[src/rtl/seg7_reader_if.sv]
// Report channel of the segment reader: the decoded digit plus a valid/ready handshake.
interface seg7_reader_if;
    logic       out_valid;
    logic       out_ready;
    logic [2:0] out_code;
    logic       out_err;
    logic       out_dp;

    modport master (
        output out_valid,
        output out_code,
        output out_err,
        output out_dp,
        input  out_ready
    );

    modport slave (
        input  out_valid,
        input  out_code,
        input  out_err,
        input  out_dp,
        output out_ready
    );
endinterface

[src/rtl/seg7_reader.sv]
// Recovers the 3-bit digit code from an active-low 7-segment bus once the pattern is stable,
// reporting each new pattern once and counting illegal glyphs.
module seg7_reader #(
    parameter int unsigned STABLE_CYCLES = 4
) (
    input  logic                 clk,
    input  logic                 reset,
    input  logic [7:0]           seg_in,
    seg7_reader_if.master        out,
    output logic [7:0]           err_count
);

    localparam logic [7:0] CntMax = 8'(STABLE_CYCLES - 1);

    typedef enum logic [1:0] {
        StSettle,
        StHold,
        StWaitChange
    } state_e;

    state_e     state_q;
    logic [7:0] seg_q;
    logic [7:0] cnt_q;
    logic [7:0] last_pat_q;
    logic       out_valid_q;
    logic [2:0] out_code_q;
    logic       out_err_q;
    logic       out_dp_q;
    logic [7:0] err_count_q;

    logic [2:0] glyph_code;
    logic       glyph_legal;
    logic       glyph_blank;

    // Lookup ignores the decimal point; blank is neither legal nor an error.
    always_comb begin
        glyph_code  = 3'd0;
        glyph_legal = 1'b1;
        glyph_blank = 1'b0;
        case (seg_q[6:0])
            7'h40:   glyph_code = 3'd0;
            7'h79:   glyph_code = 3'd1;
            7'h24:   glyph_code = 3'd2;
            7'h30:   glyph_code = 3'd3;
            7'h19:   glyph_code = 3'd4;
            7'h12:   glyph_code = 3'd5;
            7'h02:   glyph_code = 3'd6;
            7'h78:   glyph_code = 3'd7;
            7'h7F: begin
                glyph_legal = 1'b0;
                glyph_blank = 1'b1;
            end
            default: glyph_legal = 1'b0;
        endcase
    end

    always_ff @(posedge clk) begin
        if (reset) begin
            state_q     <= StSettle;
            seg_q       <= 8'hFF;
            cnt_q       <= 8'd0;
            last_pat_q  <= 8'hFF;
            out_valid_q <= 1'b0;
            out_code_q  <= 3'd0;
            out_err_q   <= 1'b0;
            out_dp_q    <= 1'b0;
            err_count_q <= 8'd0;
        end else begin
            seg_q <= seg_in;
            if (seg_in != seg_q) begin
                cnt_q <= 8'd0;
            end else if (cnt_q != CntMax) begin
                cnt_q <= cnt_q + 8'd1;
            end

            case (state_q)
                StSettle: begin
                    if (cnt_q == CntMax) begin
                        last_pat_q <= seg_q;
                        if (glyph_blank) begin
                            state_q <= StWaitChange;
                        end else begin
                            out_valid_q <= 1'b1;
                            out_code_q  <= glyph_legal ? glyph_code : 3'd0;
                            out_err_q   <= ~glyph_legal;
                            out_dp_q    <= ~seg_q[7];
                            state_q     <= StHold;
                            if (!glyph_legal && err_count_q != 8'hFF) begin
                                err_count_q <= err_count_q + 8'd1;
                            end
                        end
                    end
                end
                StHold: begin
                    if (out_valid_q && out.out_ready) begin
                        out_valid_q <= 1'b0;
                        state_q     <= StWaitChange;
                    end
                end
                StWaitChange: begin
                    if (seg_q != last_pat_q) begin
                        state_q <= StSettle;
                    end
                end
                default: state_q <= StSettle;
            endcase
        end
    end

    assign out.out_valid = out_valid_q;
    assign out.out_code  = out_code_q;
    assign out.out_err   = out_err_q;
    assign out.out_dp    = out_dp_q;
    assign err_count     = err_count_q;

endmodule

[src/flat_wrapper.sv]
// flat-port wrapper written by rule: the top's interface ports become plain ports
module seg7_reader_flat 
#(
    parameter int unsigned STABLE_CYCLES = 4
)
  (clk, reset, seg_in, err_count, out_out_valid, out_out_code, out_out_err, out_out_dp, out_out_ready);
  seg7_reader_if out_i ();
  input  logic clk;
  input  logic reset;
  input  logic [7:0] seg_in;
  output logic [7:0] err_count;
  output wire logic [$bits(out_i.out_valid)-1:0] out_out_valid;
  output wire logic [$bits(out_i.out_code)-1:0] out_out_code;
  output wire logic [$bits(out_i.out_err)-1:0] out_out_err;
  output wire logic [$bits(out_i.out_dp)-1:0] out_out_dp;
  input wire logic [$bits(out_i.out_ready)-1:0] out_out_ready;
  assign out_out_valid = out_i.out_valid;
  assign out_out_code = out_i.out_code;
  assign out_out_err = out_i.out_err;
  assign out_out_dp = out_i.out_dp;
  assign out_i.out_ready = out_out_ready;
  seg7_reader #(.STABLE_CYCLES(STABLE_CYCLES)) u_core (.clk(clk), .reset(reset), .seg_in(seg_in), .out(out_i), .err_count(err_count));
endmodule
[config.mk]
export PLATFORM = ihp-sg13g2
export DESIGN_NAME = seg7_reader_flat
export DESIGN_NICKNAME = d
export VERILOG_FILES = /design/src/rtl/seg7_reader_if.sv /design/src/rtl/seg7_reader.sv /design/src/flat_wrapper.sv
export SDC_FILE = /design/constraint.sdc
export NUM_CORES = 1
export LEC_CHECK = 0
export BUFFER_PORTS_ARGS = -buffer_cell sg13g2_buf_4
export CAP_MARGIN = 10
export CORE_AREA = 18 18 122 125
export DETAILED_ROUTE_END_ITERATION = 6
export DIE_AREA = 0 0 140 143
export PLACE_DENSITY = 0.61
export SYNTH_ARGS = -nofsm -noshare
export SYNTH_HDL_FRONTEND = slang
export SYNTH_SLANG_ARGS = --single-unit
[constraint.sdc]
create_clock -name clk -period 1.63 [get_ports clk]
set_input_delay 0.0815 -clock clk [delete_from_list [all_inputs] [get_ports clk]]
set_output_delay 0.0815 -clock clk [all_outputs]
set_load 0.1 [all_outputs]
==> impl_summary.md <==
Detailed routing
The uppermost layer routed is Metal4. The routed wire length is 6.681 mm. The number of vias in the routed layout is 1728. Dividing the detail-routed wire length by the instance count gives 21.21 um. The routed design uses 114 um of Metal4 wire. Dividing the detail-routed via count by the number of cells gives 5.486. The total iterations of the first detailed-routing run is 4. After detailed routing, the wire length on Metal2 is 3.504 mm. The sum of Metal3 wire segment lengths after detailed routing is 3.062 mm. The remaining antenna violation count after routing is 0. In this run, the number of DRC markers left after iteration 0 of detailed routing was 93. The number of remaining DRC errors is 0.

Synthesis
Counting flops and latches in the post-synthesis netlist gives 40. Synthesis produced a netlist whose cell count is 239. The mapped netlist covers 4199 sq um.

Yosys instantiated no cell more often than sg13g2_dfrbpq_1. Synthesis instantiated 32 different standard cells from the library. A synthesized cell averages 17.57 sq um. The largest area contributor in the synthesized netlist is sg13g2_dfrbpq_1. The share of the Yosys chip area taken by registers is 46.67%. Sorting the synthesized cells by how often they occur yields sg13g2_dfrbpq_1 (40), sg13g2_nor2_1 (20), sg13g2_or2_1 (16).

The total number of yosys warnings is 1. The top-area cell type share of the netlist area is 46.67%. In the synthesized netlist the dominant register cell turns out to be sg13g2_dfrbpq_1. By area the synthesized netlist is led by sg13g2_dfrbpq_1 (47%), sg13g2_mux2_1 (6.1%), sg13g2_xnor2_1 (5.2%), sg13g2_nor2_1 (3.5%), sg13g2_or2_1 (3.5%).

Clock network
The number of hold-repair buffers added at the cts stage is 0. The clock tree from TritonCTS is done. The clock buffer count from CTS is 9. The post-CTS setup buffer count is 0. The clock tree root buffer cell is sg13g2_buf_4.

The number of H-tree levels is 3. The clock transition time at the flip-flop clock pins of the worst setup and hold paths is 0.04 ns. The number of gates resized after cts is 0. The clock net in this run drives a total of 40 sinks. The insertion delay of the later-clocked pin in the worst-skew pair is 0.23 ns.

In this run the deepest clock path goes through 2 buffers.

STA
The shortest clock period the worst path allows after layout is 1.517 ns. The final count of negative-setup-slack endpoints is 0. The clock tree skew after final layout is 0.005272 ns. The share of the cycle needed by the critical path after routing is 93.06%. At the pin with the least slew margin, the transition time is 0.2818 ns. The final-report max-slew violation count was 0. Setup repair after global routing left no endpoint under its margin.

The final worst hold slack is 0.04368 ns. Once routing completed, OpenROAD measured the worst setup slack at 0.1131 ns. Static timing analysis puts the maximum clock frequency at 0.6592 GHz. In the final timing run, aggregate negative setup slack is 0 ns. The worst pin sits at a relative slew slack of 88.76%.

The final number of hold-violating endpoints is 0. The max-fanout violation count was 0.

Global route
The global route total overflow is 0. Global routing consumed, over all layers together, 5.161% of the routing resources. The number of global-route vias before repair was 1958. Entering global routing, the biggest net connects 9 pins. The first global-routing pass estimated 11.46 mm of wire. The number of antenna violations at the first check in global routing is 0.

Critical path
The worst reg-to-reg path cell count is 6. The critical path is of the flip-flop to flip-flop type. The worst register-to-register path begins at u_core.cnt_q[4]$_SDFFE_PP0P_. STA classifies the critical path endpoint as a flip-flop. The endpoint identified for the worst register-to-register timing path is u_core.err_count[5]$_SDFFE_PP0P_.

The arrival time of the worst setup path is 1.63 ns. The setup slack of the worst register-to-register path is 0.11 ns. The endpoint required time on the critical path is 1.74 ns.

The largest driver fanout on the critical path is 5. STA classifies the critical path startpoint as a flip-flop.

Pwr
The net load switching power is 279.5 uW. The sequential share of power is 71.9%. Of the total power, the share spent switching nets is 15.41%. The standby leakage power is 395.3 nW. Summing internal, switching and leakage power gives 1.814 mW. The internal power of the cells totals 1.534 mW. The clock network burns 23.2% of the power. The worst-case vdd ir drop is 0.002919 V. Combinational cells account for 4.9% of the total power.

The areal power density over the cells is 367.9 nW/um^2.

Placed design
Summed over all nets, the half-perimeter wirelength after detailed placement is 5.185 mm. The placement-stage worst setup slack is 0.1144 ns. In this run the cell area measured after placement is 4801 sq um. During placement, the flow inserted port buffers numbering 24. The final estimated routing congestion in global placement is 0.4652.

Counting tap cells, the placed design contains a total of 306 instances.

Die
The placement row count is 28. From left edge to right edge, the die measures 140 um. The top-level I/O count is 25. The area of the die is 20020 sq um.

The effective utilization at floorplan is 38.26%. The flow inserted 0 tap cells. The core box area is 10970 sq um. The die boundary height is 143 um.

Cells and area
Cells with a size suffix above 1 make up 13.65% of the layout. The finished cells cover 4932 sq um. The final-layout fill cell count is 680. The layout-stage area growth over the synthesis result is 17.46%. Once layout is complete, the utilization of the core stands at 44.94%. The non-filler instance count after layout is 315. The final net count is 328. The number of antenna diodes in the final layout is 0.

Worst hold path
In this run the most critical hold path is launched from seg_in[4]. The endpoint of the worst hold path is u_core.seg_q[4]$_SDFF_PP1_. The worst min-delay path category is primary input to flip-flop. The hold path depth is 2.

Run
Max-cap violations in this run came to 0.

Outcome
The run finished with clean final reports.
-- worst max path at each step --
stage                                                 from                                to  slack [ns]
final                         u_core.cnt_q[4]$_SDFFE_PP0P_  u_core.err_count[5]$_SDFFE_PP0P_        0.11
after global routing          u_core.cnt_q[4]$_SDFFE_PP0P_  u_core.err_count[0]$_SDFFE_PP0P_       0.008
after CTS                     u_core.cnt_q[4]$_SDFFE_PP0P_  u_core.err_count[5]$_SDFFE_PP0P_         0.1
after detailed placement      u_core.cnt_q[4]$_SDFFE_PP0P_  u_core.err_count[5]$_SDFFE_PP0P_        0.11
after global placement        u_core.cnt_q[4]$_SDFFE_PP0P_  u_core.err_count[5]$_SDFFE_PP0P_        0.15
after floorplan           u_core.err_count[2]$_SDFFE_PP0P_  u_core.err_count[5]$_SDFFE_PP0P_        0.22
-- area by class of cell --
cell class / instances / area (sq um) / share of cell area [%]
clock buffers: 9 / 130.6 / 2.649
inverters: 7 / 38.10 / 0.7726
multi-input cells: 174 / 2007 / 40.69
flip-flops and latches: 40 / 1960 / 39.74
tie cells: 40 / 290.3 / 5.887
repair buffers: 45 / 506.2 / 10.26
-- power groups by stage --
stage	registers [mW]	logic (mW)	clock network (mW)
global placement	1.32	0.0869	0
detailed placement	1.32	0.0878	0
CTS	1.30	0.0883	0.444
finish	1.30	0.0884	0.422
floorplan	1.31	0.0689	0
global route	1.30	0.101	0.487
-- cells by family after synthesis --
| family | share of synthesized area [%] |
|---|---|
| and+or+nand+nor | 28.95 |
| DFF | 46.67 |
| xor gates and xnor gates | 8.643 |
| buffers and inverters | 5.359 |
| AOI/OAI and AO/OA | 4.147 |
| muxes | 6.050 |
| other | 0.1729 |
-- flip-flops by register name, indices dropped and copies added, names as in the netlist, 2 cells and up --
signal and flops:
u_core.err_count 8, u_core.seg_q 8, u_core.state_q 2, u_core.out.out_code 3, u_core.cnt_q 8, u_core.last_pat_q 8
-- worst max-delay path, stage by stage, from the launching register on --
cell and delay, ns:
sg13g2_dfrbpq_1 0.21, sg13g2_or4_1 0.21, sg13g2_or4_1 0.23, sg13g2_or4_1 0.28, sg13g2_buf_2 0.13, sg13g2_nor4_2 0.15, sg13g2_mux2_1 0.18
-- routing by layer --
layer | global-route usage, % | vias to the layer above
Metal4 | 0 | 0
Metal2 | 12.77 | 725
Metal5 | 0 | -
Metal1 | - | 977
Metal3 | 8.445 | 26
-- cells in the final DEF (no fill, tap or decap), types with 8 or more instances in the layout --
master,count
sg13g2_buf_4,33
sg13g2_dfrbpq_1,40
sg13g2_mux2_1,14
sg13g2_nor2b_1,8
sg13g2_tiehi,40
sg13g2_or2_1,16
sg13g2_xor2_1,10
sg13g2_xnor2_1,15
sg13g2_buf_1,18
sg13g2_nor3_1,9
sg13g2_nor2_1,20
sg13g2_nand4_1,12
Note: power is estimated with default switching activity, not from simulation.
